## config.mk

```make
export PLATFORM = asap7
export DESIGN_NAME = lod_normalizer_pipe_flat
export DESIGN_NICKNAME = d
export VERILOG_FILES = /design/src/rtl/lod_normalizer_pipe_if.sv /design/src/rtl/lod_normalizer_pipe.sv /design/src/flat_wrapper.sv
export SDC_FILE = /design/constraint.sdc
export NUM_CORES = 1
export LEC_CHECK = 0
export ABC_CLOCK_PERIOD_IN_PS = 410
export BUFFER_PORTS_ARGS = -buffer_cell BUFx2_ASAP7_75t_R
export CORE_ASPECT_RATIO = 0.6
export CORE_MARGIN = 0.75
export CORE_UTILIZATION = 54
export CORNER = TC
export DETAILED_ROUTE_END_ITERATION = 16
export GPL_TIMING_DRIVEN = 0
export PLACE_DENSITY = 0.76
export SLEW_MARGIN = 15
export SYNTH_ARGS = -nofsm -noshare
export SYNTH_HDL_FRONTEND = slang
export SYNTH_SLANG_ARGS = --single-unit
```

## constraint.sdc

```tcl
# times in ps, capacitances in fF
create_clock -name clk -period 410 [get_ports clk]
set_input_delay 41 -clock clk [delete_from_list [all_inputs] [get_ports clk]]
set_output_delay 41 -clock clk [all_outputs]
set_load 2 [all_outputs]
```

## src/rtl/lod_normalizer_pipe_if.sv

```systemverilog
// Handshake/data bundle for lod_normalizer_pipe.
//   master : operand producer and result consumer (drives in_valid, num,
//            round_en and out_ready; observes in_ready and the result fields)
//   slave  : the normaliser itself
// Ports carried:
//   in_valid/in_ready   operand handshake
//   num, round_en       operand and per-transaction rounding mode
//   out_valid/out_ready result handshake
//   k, m1, zero, sat    exponent, fraction, zero flag, saturation flag
interface lod_normalizer_pipe_if #(
  parameter int NUM_WIDTH = 32,
  parameter int M1_WIDTH  = 8,
  parameter int K_WIDTH   = $clog2(NUM_WIDTH)
);
  logic                 in_valid;
  logic                 in_ready;
  logic [NUM_WIDTH-1:0] num;
  logic                 round_en;
  logic                 out_valid;
  logic                 out_ready;
  logic [K_WIDTH-1:0]   k;
  logic [M1_WIDTH-1:0]  m1;
  logic                 zero;
  logic                 sat;

  modport master (
    output in_valid, num, round_en, out_ready,
    input  in_ready, out_valid, k, m1, zero, sat
  );

  modport slave (
    input  in_valid, num, round_en, out_ready,
    output in_ready, out_valid, k, m1, zero, sat
  );
endinterface

```

## src/rtl/lod_normalizer_pipe.sv

```systemverilog
// Two-stage leading-one detector / normaliser.
//   Stage 1: registers num, round_en, k = floor(log2(num)) and zero flag.
//   Stage 2: barrel-shifts num so the leading one lands in the MSB, takes the
//            M1_WIDTH bits below it as the fraction, optionally rounds half-up
//            (carrying into k, saturating at k = NUM_WIDTH-1), and registers
//            the result.
// Ports:
//   clk    rising-edge clock
//   rst_n  asynchronous active-low reset (deassertion pre-synchronised)
//   bus    lod_normalizer_pipe_if.slave: in_valid/in_ready, num, round_en,
//          out_valid/out_ready, k, m1, zero, sat
// NUM_WIDTH must be >= 4 and M1_WIDTH in [1, NUM_WIDTH-1].
module lod_normalizer_pipe #(
  parameter  int NUM_WIDTH = 32,
  parameter  int M1_WIDTH  = 8,
  localparam int K_WIDTH   = $clog2(NUM_WIDTH)
) (
  input logic                   clk,
  input logic                   rst_n,
  lod_normalizer_pipe_if.slave  bus
);

  localparam logic [K_WIDTH-1:0] KMAX = K_WIDTH'(NUM_WIDTH-1);

  // vld_pipe_q[1] = stage-1 holds data, vld_pipe_q[2] = out_valid
  logic [2:1]           vld_pipe_q, vld_pipe_d;
  logic [NUM_WIDTH-1:0] num1_q, num1_d;
  logic                 rnd1_q, rnd1_d;
  logic [K_WIDTH-1:0]   k1_q, k1_d;
  logic                 zero1_q, zero1_d;
  logic [K_WIDTH-1:0]   k_q, k_d;
  logic [M1_WIDTH-1:0]  m1_q, m1_d;
  logic                 zero_q, zero_d;
  logic                 sat_q, sat_d;

  // Elastic flow control: each stage moves when its successor is free or
  // draining in the same cycle, so accept and drain together keep 1/cycle.
  logic s2_adv, s1_adv;
  assign s2_adv       = ~vld_pipe_q[2] | bus.out_ready;
  assign s1_adv       = ~vld_pipe_q[1] | s2_adv;
  assign bus.in_ready = s1_adv;

  // ---------------- stage 1: leading-one detect ----------------
  logic [K_WIDTH-1:0] lod_k;
  logic               lod_zero;

  always_comb begin
    lod_k = '0;
    // ascending scan: the last hit is the highest set bit
    for (int i = 0; i < NUM_WIDTH; i++)
      if (bus.num[i]) lod_k = K_WIDTH'(i);
  end
  assign lod_zero = ~|bus.num;

  // ---------------- stage 2: normalise and round ----------------
  logic [K_WIDTH-1:0]              sh;
  logic [K_WIDTH:0][NUM_WIDTH-1:0] bar;
  logic [NUM_WIDTH-1:0]            s;
  logic [M1_WIDTH-1:0]             t;
  logic                            rbit;

  // k <= NUM_WIDTH-1, so the shift distance never goes negative
  assign sh     = KMAX - k1_q;
  assign bar[0] = num1_q;

  // log2-stage barrel: stage g shifts by 2**g when bit g of the distance is set
  for (genvar g = 0; g < K_WIDTH; g++) begin : g_bar
    assign bar[g+1] = sh[g] ? (bar[g] << (2**g)) : bar[g];
  end
  assign s = bar[K_WIDTH];
  assign t = s[NUM_WIDTH-2 -: M1_WIDTH];

  // the round bit exists only if a bit remains below the fraction field
  if (M1_WIDTH <= NUM_WIDTH-2) begin : g_rbit
    assign rbit = s[NUM_WIDTH-2-M1_WIDTH];
  end else begin : g_nor
    assign rbit = 1'b0;
  end

  // the MSB and the bits below the round bit are intentionally dropped
  logic [NUM_WIDTH-1:0] unused_s;
  assign unused_s = s;

  logic [K_WIDTH-1:0]  k_res;
  logic [M1_WIDTH-1:0] m1_res;
  logic                sat_res;

  always_comb begin
    k_res   = k1_q;
    m1_res  = t;
    sat_res = 1'b0;
    if (zero1_q) begin
      k_res  = '0;
      m1_res = '0;
    end else if (rnd1_q && rbit) begin
      if (&t) begin
        // fraction wraps: mantissa becomes 1.0 of the next power of two
        if (k1_q == KMAX) begin
          m1_res  = '1;
          sat_res = 1'b1;
        end else begin
          k_res  = k1_q + K_WIDTH'(1);
          m1_res = '0;
        end
      end else begin
        m1_res = t + M1_WIDTH'(1);
      end
    end
  end

  // ---------------- next-state ----------------
  always_comb begin
    vld_pipe_d = vld_pipe_q;
    num1_d     = num1_q;
    rnd1_d     = rnd1_q;
    k1_d       = k1_q;
    zero1_d    = zero1_q;
    k_d        = k_q;
    m1_d       = m1_q;
    zero_d     = zero_q;
    sat_d      = sat_q;
    if (s1_adv) begin
      vld_pipe_d[1] = bus.in_valid;
      if (bus.in_valid) begin
        num1_d  = bus.num;
        rnd1_d  = bus.round_en;
        k1_d    = lod_k;
        zero1_d = lod_zero;
      end
    end
    if (s2_adv) begin
      vld_pipe_d[2] = vld_pipe_q[1];
      // bubbles leave the result registers untouched
      if (vld_pipe_q[1]) begin
        k_d    = k_res;
        m1_d   = m1_res;
        zero_d = zero1_q;
        sat_d  = sat_res;
      end
    end
  end

  always_ff @(posedge clk or negedge rst_n) begin
    if (!rst_n) begin
      vld_pipe_q <= '0;
      num1_q     <= '0;
      rnd1_q     <= 1'b0;
      k1_q       <= '0;
      zero1_q    <= 1'b0;
      k_q        <= '0;
      m1_q       <= '0;
      zero_q     <= 1'b0;
      sat_q      <= 1'b0;
    end else begin
      vld_pipe_q <= vld_pipe_d;
      num1_q     <= num1_d;
      rnd1_q     <= rnd1_d;
      k1_q       <= k1_d;
      zero1_q    <= zero1_d;
      k_q        <= k_d;
      m1_q       <= m1_d;
      zero_q     <= zero_d;
      sat_q      <= sat_d;
    end
  end

  assign bus.out_valid = vld_pipe_q[2];
  assign bus.k         = k_q;
  assign bus.m1        = m1_q;
  assign bus.zero      = zero_q;
  assign bus.sat       = sat_q;

endmodule
```

## src/flat_wrapper.sv

```systemverilog
// flat-port wrapper written by rule: the top's interface ports become plain ports
module lod_normalizer_pipe_flat 
#(
  parameter  int NUM_WIDTH = 32,
  parameter  int M1_WIDTH  = 8,
  localparam int K_WIDTH   = $clog2(NUM_WIDTH)
)
  (clk, rst_n, bus_in_valid, bus_num, bus_round_en, bus_out_ready, bus_in_ready, bus_out_valid, bus_k, bus_m1, bus_zero, bus_sat);
  lod_normalizer_pipe_if #(.NUM_WIDTH(NUM_WIDTH), .M1_WIDTH(M1_WIDTH)) bus_i ();
  input logic clk;
  input logic rst_n;
  input wire logic [$bits(bus_i.in_valid)-1:0] bus_in_valid;
  input wire logic [$bits(bus_i.num)-1:0] bus_num;
  input wire logic [$bits(bus_i.round_en)-1:0] bus_round_en;
  input wire logic [$bits(bus_i.out_ready)-1:0] bus_out_ready;
  output wire logic [$bits(bus_i.in_ready)-1:0] bus_in_ready;
  output wire logic [$bits(bus_i.out_valid)-1:0] bus_out_valid;
  output wire logic [$bits(bus_i.k)-1:0] bus_k;
  output wire logic [$bits(bus_i.m1)-1:0] bus_m1;
  output wire logic [$bits(bus_i.zero)-1:0] bus_zero;
  output wire logic [$bits(bus_i.sat)-1:0] bus_sat;
  assign bus_i.in_valid = bus_in_valid;
  assign bus_i.num = bus_num;
  assign bus_i.round_en = bus_round_en;
  assign bus_i.out_ready = bus_out_ready;
  assign bus_in_ready = bus_i.in_ready;
  assign bus_out_valid = bus_i.out_valid;
  assign bus_k = bus_i.k;
  assign bus_m1 = bus_i.m1;
  assign bus_zero = bus_i.zero;
  assign bus_sat = bus_i.sat;
  lod_normalizer_pipe #(.NUM_WIDTH(NUM_WIDTH), .M1_WIDTH(M1_WIDTH)) u_core (.clk(clk), .rst_n(rst_n), .bus(bus_i));
endmodule
```

# == Word-level counts from Yosys, hierarchy flattened ==
# Cells that the tools add are included.
# totals
register_bits,55
inputBits,37
output_inout_bits,17
elab_cells,72
# op_classes
n_addsub,3
eq_ne,1
muxes,48
bitwise,4
n_reduce_logical,6
# op_table
op,n
5-bit 2-to-1 mux,33
31-bit 2-to-1 mux,5
8-bit 2-to-1 mux,4
32-bit OR reduction,1
8-bit by 1-bit adder with 8-bit output (second input constant),1
8-bit AND reduction,1
5-bit by 1-bit adder with 5-bit output (second input constant),1
5-bit == test (second input constant),1
1-bit 2-to-1 mux,5
5-bit subtractor (first input constant),1
2-bit AND reduction,2
2-bit 2-to-1 mux,1
1-bit inverter,2
1-bit OR,2
1-bit logical AND,1
1-bit zero test,1

# == Logic depth before layout (Yosys ltp) ==
# Gate-level depths: netlist of run 1.
# depth
ltp_word,31
ltp_mapped,12
ltp_nobuf,9

# == Least setup slack after synthesis of run 1 ==
# OpenSTA, ideal clock, no wires.
# synth_path
path_kind,register to register
startpoint,reg u_core.k1_q[1]
endpoint,"reg u_core.m1_q[0], in the netlist u_core.bus.m1[0]"
setup_ps,28.3
arrival_ps,405.5
path_slack_ps,-23.8
stages_incl_launch_ff,12
path_buffers,2
path_cell_list,DFFASRHQNx1 -> BUFx6f -> AND2x4 -> AO21x1 -> OA211x2 -> OA33x2 -> AOI221x1 -> AND5x2 -> AND3x1 -> BUFx6f -> AOI21x1 -> AOI22x1
# synth_between
elab_chain_cells,9
word_cells_on_any_way,13
# synth_rtl
item,line_no,text
"start, declared",lod_normalizer_pipe.sv:29,"logic [K_WIDTH-1:0] k1_q, k1_d;"
"start signal, assigned",lod_normalizer_pipe.sv:158,k1_q <= k1_d;
5-bit subtractor,lod_normalizer_pipe.sv:63,assign sh = KMAX - k1_q;
31-bit 2-to-1 mux (4 in a row),lod_normalizer_pipe.sv:68,assign bar[g+1] = sh[g] ? (bar[g] << (2**g)) : bar[g];
8-bit by 1-bit adder with 8-bit output or 8-bit AND reduction (tied branches),"lod_normalizer_pipe.sv:106, lod_normalizer_pipe.sv:96",
8-bit 2-to-1 mux,lod_normalizer_pipe.sv:96,if (&t) begin
8-bit 2-to-1 mux *,lod_normalizer_pipe.sv:95,end else if (rnd1_q && rbit) begin
8-bit 2-to-1 mux *,lod_normalizer_pipe.sv:92,if (zero1_q) begin
"end signal, assigned",lod_normalizer_pipe.sv:161,m1_q <= m1_d;
"end, declared",lod_normalizer_pipe.sv:32,"logic [M1_WIDTH-1:0] m1_q, m1_d;"
# Mark *: on every way between the ends. The rest lies on a longest branch, timed or not.
# A chain may end at the register's enable or synchronous reset.

# == Final worst setup path of run 1 ==
# layout_path
startpoint,reg u_core.k1_q[1]
endpoint,"reg u_core.m1_q[6], in the netlist u_core.bus.m1[6]"
# The elaborated chain is that of the path after synthesis.

==> results.py, run 1 <==
metrics = {
    "drt": {
        "initialDrtViolationCount": 219,
        "dr_total_vias": 6228,
        "antenna_left": 0,
        "avgRoutedWirePerCell_um": 2.37,
        "drc": 0,
        "postRouteWirelength_um": 1800,
        "first_pass_iters": 4,
        "wl_m2_um": 657,
        "via_per_inst": 8.22,
        "m4_wirelength_um": 330,
        "routed-wl-m3_um": 751,
    },
    "sta": {
        "post-route-period-util": 1.07,
        "max_freq_mhz": 2290,
        "hold_violations": 0,
        "fin_crit_ps": 437,
        "skew_ps": 4.31,
        "layout_setup_ws_ps": -26.8,
        "rsz0062_at_grt": "true",
        "tns_ps": -302,
        "worstMarginPinSlew_ps": 112,
        "drv_slew": 0,
        "setup_viol_count_final": 14,
        "relSlewSlack": 0.651,
    },
    "pwr": {
        "comb_power_share": 0.535,
        "clkPwrFrac": 0.147,
        "seqPwrFrac": 0.318,
        "pwr_density_cell_nw_per_um2": 7180,
        "p_leak_nw": 60.2,
        "power.switching_uw": 237,
        "switching_share": 0.407,
        "peakVddDrop_v": 0.00228,
        "internal-power_uw": 346,
    },
    "critical_path": {
        "cp-end-kind": "flop",
        "cp.arrival_ps": 479,
        "worstPathMaxFanout": 8,
        "path_class": "reg2reg",
        "cp.required_ps": 452,
        "cp-start-kind": "flop",
    },
    "yosys": {
        "synth_comb_area_leader": "compound AO/OA/AOI/OAI gates",
        "synth.cell_area_um2": 68.5,
        "ys_top_cells_by_count": "AO21x1, INVx1, DFFASRHQNx1",
        "synth_compound_gate_area_share": 0.360,
        "syn_area_per_cell_um2": 0.125,
        "synth.area.top_cells": "DFFASRHQNx1, AO21x1, OA211x2, NAND2x1, AND3x1",
        "ys_seq_area_frac": 0.304,
        "synth_seq_cells": 55,
        "yosys_warnings": 1,
        "postSynthCellCount": 550,
        "yosysMostFrequentCell": "AO21x1",
        "synth_fa_ha_area_frac": 0,
        "synth-simple-area-share": 0.242,
        "synth.distinct_cells": 42,
        "synth.largest_area_cell": "DFFASRHQNx1",
        "synth_ff_type": "DFFASRHQNx1",
        "synth.top_cell.area_share": 0.304,
        "synthArstFlopShare": 1.00,
        "synth_xor_area_frac": 0.0117,
    },
    "grt": {
        "gr-usage-all-layers": 0.134,
        "grt_pass1_wl_um": 2770,
        "overflow": 0,
        "grt_max_degree": 56,
        "grt_pass1_vias": 5447,
    },
    "floorplanning": {
        "fp.dieH_um": 10.2,
        "core-area_um2": 126,
        "fp.dieW_um": 16.0,
        "start_util": 0.546,
        "die-area_um2": 164,
        "io_pins": 54,
        "fp-row-count": 32,
    },
    "clock_network": {
        "insertion_delay_ps": 62,
        "clkTransAtPathRegs_ps": 32,
        "cts_buffers": 5,
        "clock-sinks": 55,
        "cts_root_buf": "BUFx4",
        "ctsLongestPathBuffers": 2,
        "tritoncts": "done",
        "htreeDepth": 2,
    },
    "hold_path": {
        "hold_class": "in2reg",
    },
    "outcome": {
        "violations": "setup timing",
        "status": "finished with violations",
    },
    "placement": {
        "place_area_um2": 76.6,
        "hpwl_um": 1400,
        "portBuffers": 53,
        "gp_congestion": 0.629,
    },
    "layout": {
        "fillers": 674,
        "fin_area_um2": 81.2,
        "layout-drive-gt1-share": 0.349,
        "antenna_cells": 0,
        "nets": 731,
        "area_growth_pct": 18.6,
    },
    "flow_run": {
        "drv_cap": 0,
    },
}
-- critical path, stage by stage (launching register included) --
cell and delay (ps):
DFFASRHQNx1 65, BUFx6f 27, BUFx12f 20, AND2x4 19, AO21x1 26, OA211x2 35
OA33x2 43, AOI221x1 25, AND5x2 47, AND3x1 31, BUFx6f 22, AOI21x1 28
AOI22x1 23
-- worst paths after layout --
kind / start / endpoint / slack, ps / depth (start not counted)
setup / recovery: u_core.k1_q[1]$_DFFE_PN0P_ / u_core.bus.m1[6]$_DFFE_PN0P_ / -27 / 12
hold / removal: bus_out_ready / u_core.vld_pipe_q[2]$_DFFE_PN0P_ / 2 / 3
setup reg to reg: u_core.k1_q[1]$_DFFE_PN0P_ / u_core.bus.m1[6]$_DFFE_PN0P_ / -27 / 12
hold reg to reg: u_core.bus.m1[3]$_DFFE_PN0P_ / u_core.bus.m1[3]$_DFFE_PN0P_ / 56 / 1
max in group asynchronous: rst_n / u_core.num1_q[20]$_DFFE_PN0P_ / 286 / 4
min in group asynchronous: rst_n / u_core.bus.m1[4]$_DFFE_PN0P_ / 4 / 2
-- area by class of cell --
cell class | instances | area [µm²] | area share
flip-flops and latches | 55 | 20.8 | 0.257
inverters | 62 | 2.74 | 0.0337
multi-input cells | 396 | 42.0 | 0.517
plain buffers | 36 | 3.79 | 0.0467
clock buffers | 6 | 0.685 | 0.00844
well taps | 64 | 1.87 | 0.0230
repair buffers | 83 | 6.75 | 0.0831
tie cells | 55 | 2.41 | 0.0296
clock inverters | 1 | 0.117 | 0.00144
-- cells in the final DEF (no fill, tap or decap), types with 20 or more instances in the layout --
cell and instances:
AND2x2 24, AND3x1 31, AO21x1 66, AOI21x1 22, BUFx2 81, BUFx3 20
DFFASRHQNx1 55, INVx1 60, NAND2x1 45, NOR2x1 30, OA211x2 37, OR3x1 23
TIEHIx1 55
-- power by group through the flow --
stage | clock network, mW | registers, mW | logic, mW
after floorplan | 0 | 0.187 | 0.227
after global placement | 0 | 0.191 | 0.279
after detailed placement | 0 | 0.191 | 0.281
after CTS | 0.0852 | 0.185 | 0.298
after global routing | 0.0902 | 0.187 | 0.323
final | 0.0857 | 0.185 | 0.312
-- state kept, by name, summed over array words and instances, names as in the netlist --
signal / flops
u_core.num1_q: 31
u_core.vld_pipe_q: 2
u_core.bus.sat: 1
u_core.rnd1_q: 1
u_core.bus.k: 5
u_core.bus.m1: 8
u_core.k1_q: 5
u_core.bus.zero: 1
u_core.zero1_q: 1
-- stage by stage --
stage,hold slack (ps),power (mW),util,instances,setup WS (ps)
2_1_floorplan,19.8,0.414,-,604,-23.7
3_3_place_gp,57.3,0.469,0.610,721,-63.8
3_5_place_dp,57.6,0.472,0.610,721,-68.9
4_1_cts,0.380,0.568,0.636,749,-16.7
5_1_grt,1.43,0.599,0.647,758,-31.0
6_report,1.93,0.583,0.647,758,-26.8
-- routing by layer --
layer	share of wire	vias to the layer above	track usage
M1	-	2200	-
M2	0.37	3240	0.332
M3	0.42	682	0.236
M4	0.18	88	0.0679
M5	0.026	18	0.0218
M6	0.0050	0	0
M7	0	-	0
-- cells by family after synthesis --
family	count (synthesis)
AOI/OAI and AO/OA	209
DFF	55
other	1
and+or+nand+nor	182
xor gates and xnor gates	5
buffers and inverters	98
-- repair_timing --
action / in CTS / in global routing
cloned: 1 / 0
hold endpoints to repair: 8 / 26
hold buffers: 8 / 4
setup buffers: 12 / 3
pin swaps: 12 / 14
gates resized for setup: 24 / 10
setup endpoints to repair: 14 / 14
No activity file was read; power rests on OpenSTA's default activity.
==> run 2: changes to the inputs <==
Settings changed: MAX_ROUTING_LAYER set to M5.
==> run 2 against run 1 <==
The run still ends with setup timing unresolved. Fmax increased by 0.19%. Sequential power about the same. Global-route usage increased by 4.1 points. Non-clock buffer count stayed put. Die area unchanged. Design area barely moved. Worst setup slack improved by 0.85 ps. Critical path depth is the same. Register-to-register slack is essentially flat. Clock power fell by 1%. Total power about the same. Critical endpoint unchanged. Largest cell class unchanged. Highest routed layer is now M5.
==> results.py, run 2 (same netlist as run 1, synthesis figures left out) <==
metrics = {
    "outcome": {
        "status": "finished with violations",
        "violations": "setup timing",
    },
    "drt": {
        "routed-wl-m3_um": 746,
        "wl_m2_um": 664,
        "avgRoutedWirePerCell_um": 2.36,
        "dr_total_vias": 6104,
        "m4_wirelength_um": 328,
        "via_per_inst": 8.05,
        "postRouteWirelength_um": 1790,
        "antenna_left": 0,
        "first_pass_iters": 4,
        "initialDrtViolationCount": 173,
        "drc": 0,
    },
    "layout": {
        "fillers": 679,
        "regMostFlops": "u_core.num1_q",
        "layout-drive-gt1-share": 0.349,
        "antenna_cells": 0,
        "largest_reg_flops": 31,
        "mostFrequentLayoutCells": "BUFx2, AO21x1, INVx1",
        "utilization": 0.647,
        "nets": 731,
        "final_common_cell": "BUFx2",
        "area_growth_pct": 18.6,
    },
    "placement": {
        "portBuffers": 53,
        "gp_congestion": 0.729,
        "hpwl_um": 1400,
        "dp_slack_ps": -69.0,
    },
    "flow_run": {
        "drv_cap": 0,
    },
    "critical_path": {
        "worstSetupStartpoint": "u_core.k1_q[1]$_DFFE_PN0P_",
        "crit_path_top_delay_cell": "DFFASRHQNx1",
        "crit_buf_inv": 3,
        "path_class": "reg2reg",
        "worstPathMaxFanout": 8,
        "cp.arrival_ps": 478,
        "timing.rr.start": "u_core.k1_q[1]$_DFFE_PN0P_",
        "cpPeakStageDelay_ps": 64,
        "critical_path.top_delay_family": "compound AO/OA/AOI/OAI gates",
        "crit_top_cell": "BUFx6f",
        "cp.required_ps": 452,
        "cp.depth": 12,
        "cp-end-kind": "flop",
        "crit_path_end": "u_core.bus.m1[6]$_DFFE_PN0P_",
        "path_cells": "BUFx6f -> BUFx12f -> AND2x4 -> AO21x1 -> OA211x2 -> OA33x2 -> AOI221x1 -> AND5x2 -> AND3x1 -> BUFx6f -> AOI21x1 -> AOI22x1",
        "cp-start-kind": "flop",
        "timing.rr.end": "u_core.bus.m1[6]$_DFFE_PN0P_",
        "r2r_setup_slack_ps": -26,
        "reg2regPathDepth": 12,
    },
    "sta": {
        "layout_setup_ws_ps": -25.9,
        "max_freq_mhz": 2290,
        "worstMarginPinSlew_ps": 111,
        "drv_slew": 0,
        "hold_violations": 0,
        "relSlewSlack": 0.652,
        "setup_viol_count_final": 14,
        "rsz0062_at_grt": "true",
        "fin_crit_ps": 436,
        "post-route-period-util": 1.06,
        "skew_ps": 4.46,
    },
    "floorplanning": {
        "start_util": 0.546,
        "fp.dieW_um": 16.0,
        "fp-row-count": 32,
        "die-area_um2": 164,
        "core-area_um2": 126,
        "io_pins": 54,
        "fp.dieH_um": 10.2,
    },
    "pwr": {
        "peakVddDrop_v": 0.00228,
        "pwr_density_cell_nw_per_um2": 7170,
        "p_leak_nw": 60.2,
    },
    "clock_network": {
        "clkTransAtPathRegs_ps": 30,
        "cts_buffers": 5,
        "tritoncts": "done",
        "clock-sinks": 55,
        "insertion_delay_ps": 62,
        "ctsLongestPathBuffers": 2,
        "cts_root_buf": "BUFx4",
        "htreeDepth": 2,
    },
    "hold_path": {
        "hold_class": "in2async",
    },
    "grt": {
        "grt_max_degree": 56,
        "gr-usage-all-layers": 0.175,
        "overflow": 0,
        "grt_pass1_wl_um": 2770,
        "grt_pass1_vias": 5425,
    },
}
run 2: worst min path at each step:
stage | slack [ps] | cells past startpoint | end
global placement | 57 | 1 | u_core.bus.m1[0]$_DFFE_PN0P_
CTS | 0.4 | 2 | u_core.num1_q[9]$_DFFE_PN0P_
finish | 2 | 2 | u_core.bus.m1[4]$_DFFE_PN0P_
floorplan | 20 | 0 | u_core.bus.k[0]$_DFFE_PN0P_
detailed placement | 58 | 1 | u_core.bus.m1[3]$_DFFE_PN0P_
global route | 1 | 2 | u_core.num1_q[22]$_DFFE_PN0P_
run 2: final cells by class:
type,count,area [µm²],share of cell area
clock buffers,6,0.685,0.00843
well taps,64,1.87,0.0230
multi-input cells,396,42.0,0.517
flip-flops and latches,55,20.8,0.257
inverters,62,2.74,0.0337
tie cells,55,2.41,0.0296
repair buffers,83,6.75,0.0831
plain buffers,36,3.82,0.0470
clock inverters,1,0.117,0.00144
run 2: routing by layer:
metal  GRT usage  part of all wire  vias to the layer above
M1             -                 -                     2200
M2         0.337              0.37                     3158
M3         0.235              0.42                      660
M4        0.0622              0.18                       86
M5        0.0229             0.026                        0
M6             -                 0                        0
M7             -                 0                        -
run 2: report_power, final:
part	switching [mW]	internal, mW
Sequential	0.0215	0.164
Clock	0.0524	0.0323
Combinational	0.163	0.150
run 2: repair_timing:
action                                 4_1_cts  5_1_grt
setup buffers                               12        3
hold buffers                                 8        4
setup endpoints to repair                   14       14
endpoints found under the hold margin        8       23
gates resized for setup                     24       11
cloned                                       1        0
pin swaps                                   12       14
run 2: metrics by stage:
stage / hold slack, ps / std cells / setup TNS, ps / instance area (µm²) / total power [mW]
2_1_floorplan: 19.8 / 604 / -212 / 70.9 / 0.414
3_3_place_gp: 57.3 / 721 / -798 / 76.6 / 0.469
3_5_place_dp: 57.6 / 721 / -865 / 76.6 / 0.472
4_1_cts: 0.356 / 749 / -145 / 79.9 / 0.568
5_1_grt: 1.43 / 758 / -358 / 81.3 / 0.600
6_report: 2.26 / 758 / -298 / 81.3 / 0.583
==> run 3: changes to the inputs <==
--- a/config.mk
+++ b/config.mk
@@ -7,3 +7,3 @@
 export LEC_CHECK = 0
-export ABC_CLOCK_PERIOD_IN_PS = 410
+export ABC_CLOCK_PERIOD_IN_PS = 561
 export BUFFER_PORTS_ARGS = -buffer_cell BUFx2_ASAP7_75t_R
@@ -11,3 +11,3 @@
 export CORE_MARGIN = 0.75
-export CORE_UTILIZATION = 54
+export CORE_UTILIZATION = 60
 export CORNER = TC
@@ -16,3 +16,3 @@
 export MAX_ROUTING_LAYER = M5
-export PLACE_DENSITY = 0.76
+export PLACE_DENSITY = 0.8
 export SLEW_MARGIN = 15
==> constraint.sdc (replaced) <==
# times in ps, capacitances in fF
create_clock -name clk -period 561 [get_ports clk]
set_input_delay 0 -clock clk [delete_from_list [all_inputs] [get_ports clk]]
set_output_delay 0 -clock clk [all_outputs]
set_load 2 [all_outputs]
==> run 3 against run 2 <==
The flow now finishes without violations. Non-clock buffer count up 62. Worst setup slack better by 95 ps. Sequential power down 26%. Via count up 6.4%. Clock power down 29%. Total power down 28%. Hold slack worse by 0.27 ps. Global-route usage up 2.4 points. Critical path depth down 2. Cell count up 7.8%. Largest cell class unchanged.
==> results.py, run 3 (same netlist as run 1, synthesis figures left out) <==
metrics = {
    "outcome": {
        "status": "finished, final reports clean",
    },
    "placement": {
        "place_area_um2": 76.5,
        "portBuffers": 53,
        "gp_congestion": 0.753,
        "placed_cells": 717,
        "dp_slack_ps": 85.1,
        "hpwl_um": 1390,
    },
    "grt": {
        "grt_pass1_wl_um": 2900,
        "gr-usage-all-layers": 0.199,
        "grt_pass1_vias": 5856,
        "overflow": 0,
        "grt_max_degree": 56,
    },
    "layout": {
        "layout-drive-gt1-share": 0.402,
        "final_common_cell": "BUFx2",
        "regMostFlops": "u_core.num1_q",
        "antenna_cells": 0,
        "stdcell_count": 817,
        "mostFrequentLayoutCells": "BUFx2, AO21x1, INVx1",
        "fin_area_um2": 84.4,
        "area_growth_pct": 23.2,
        "nets": 793,
        "largest_reg_flops": 31,
    },
    "hold_path": {
        "hold_class": "in2reg",
        "hold_start": "bus_num[0]",
    },
    "sta": {
        "hold_violations": 0,
        "fin_crit_ps": 492,
        "setup_viol_count_final": 0,
        "drv_slew": 0,
        "rsz0062_at_grt": "false",
        "layout_setup_ws_ps": 68.8,
        "relSlewSlack": 0.700,
        "worstMarginPinSlew_ps": 96.0,
        "max_freq_mhz": 2030,
        "skew_ps": 4.88,
        "tns_ps": 0,
        "post-route-period-util": 0.877,
    },
    "drt": {
        "postRouteWirelength_um": 1870,
        "m4_wirelength_um": 347,
        "dr_total_vias": 6492,
        "wl_m2_um": 639,
        "routed-wl-m3_um": 843,
        "antenna_left": 0,
        "avgRoutedWirePerCell_um": 2.29,
        "initialDrtViolationCount": 193,
        "drc": 0,
        "first_pass_iters": 4,
        "via_per_inst": 7.95,
    },
    "clock_network": {
        "ctsLongestPathBuffers": 2,
        "htreeDepth": 2,
        "cts_resized": 0,
        "postCtsSetupBuffers": 0,
        "cts_root_buf": "BUFx4",
        "clkTransAtPathRegs_ps": 32,
        "insertion_delay_ps": 62,
        "tritoncts": "done",
        "clock-sinks": 55,
        "cts_buffers": 5,
    },
    "critical_path": {
        "worstPathMaxFanout": 10,
        "path_cells": "BUFx2 -> BUFx2 -> OA211x2 -> OA33x2 -> AOI221x1 -> AND5x2 -> AND3x1 -> BUFx6f -> AND4x1 -> AO221x2",
        "critical_path.top_delay_family": "compound AO/OA/AOI/OAI gates",
        "cp-end-kind": "flop",
        "cp.arrival_ps": 537,
        "cpPeakStageDelay_ps": 91,
        "path_class": "reg2reg",
        "cp.required_ps": 606,
        "cp-start-kind": "flop",
        "worstSetupStartpoint": "u_core.k1_q[0]$_DFFE_PN0P_",
        "crit_buf_inv": 3,
        "timing.rr.start": "u_core.k1_q[0]$_DFFE_PN0P_",
        "crit_path_top_delay_cell": "DFFASRHQNx1",
        "crit_top_cell": "BUFx2",
    },
    "flow_run": {
        "drv_cap": 0,
    },
    "pwr": {
        "peakVddDrop_v": 0.00192,
        "p_leak_nw": 61.1,
        "pwr_density_cell_nw_per_um2": 5000,
    },
    "floorplanning": {
        "fp.dieH_um": 9.78,
        "fp.dieW_um": 15.3,
        "fp-row-count": 30,
        "die-area_um2": 150,
        "start_util": 0.614,
        "core-area_um2": 112,
        "io_pins": 54,
    },
}
[run 3: worst paths after layout]
kind                                                endpoint  slack [ps]  cells after the start
worst max-delay path             u_core.bus.k[3]$_DFFE_PN0P_          69                     10
worst min-delay path              u_core.zero1_q$_DFFE_PN0P_           2                      5
worst max register to register   u_core.bus.k[3]$_DFFE_PN0P_          69                     10
worst min register to register  u_core.bus.m1[3]$_DFFE_PN0P_          56                      1
max in group asynchronous       u_core.bus.m1[6]$_DFFE_PN0P_         515                      6
min in group asynchronous         u_core.k1_q[1]$_DFFE_PN0P_          15                      6
[run 3: report_power, final]
group	internal, mW	total, mW	switching (mW)
registers	0.120	0.136	0.0168
logic	0.107	0.225	0.118
clock network	0.0211	0.0602	0.0390
total	0.248	0.422	0.174
[run 3: per-stage QoR]
stage / hold slack [ps] / power [mW] / util
3_3_place_gp: 17.0 / 0.342 / 0.686
5_1_grt: 2.96 / 0.434 / 0.757
6_report: 1.99 / 0.422 / 0.757
2_1_floorplan: -21.2 / 0.303 / -
3_5_place_dp: 17.5 / 0.345 / 0.686
4_1_cts: 0.249 / 0.414 / 0.749
[run 3: timing repair]
item                                    CTS  global route
hold buffers                             86             4
endpoints found under the hold margin    94            55
endpoints found under the setup margin    0             0
[run 3: final cells by class]
class                   count  area (µm²)
plain buffers              36        2.86
clock buffers               7       0.656
clock inverters             1       0.117
fillers                   557        27.1
inverters                  62        2.73
multi-input cells         396        42.0
flip-flops and latches     55        20.8
well taps                  60        1.75
tie cells                  55        2.41
repair buffers            145        11.0
[run 3: per-layer routing]
| layer | share of wire | vias up | global-route usage |
|---|---|---|---|
| M1 | - | 2325 | - |
| M2 | 0.34 | 3355 | 0.382 |
| M3 | 0.45 | 737 | 0.283 |
| M4 | 0.19 | 75 | 0.0615 |
| M5 | 0.020 | 0 | 0.0254 |
| M6 | 0 | 0 | - |
| M7 | 0 | - | - |
[run 3: worst reg2reg max path, delay by kind of cell (launching register included)]
family / cells / stage delay (ps)
flops: 1 / 91
buf+inv: 3 / 118
simple gates: 3 / 119
compound gates: 4 / 147
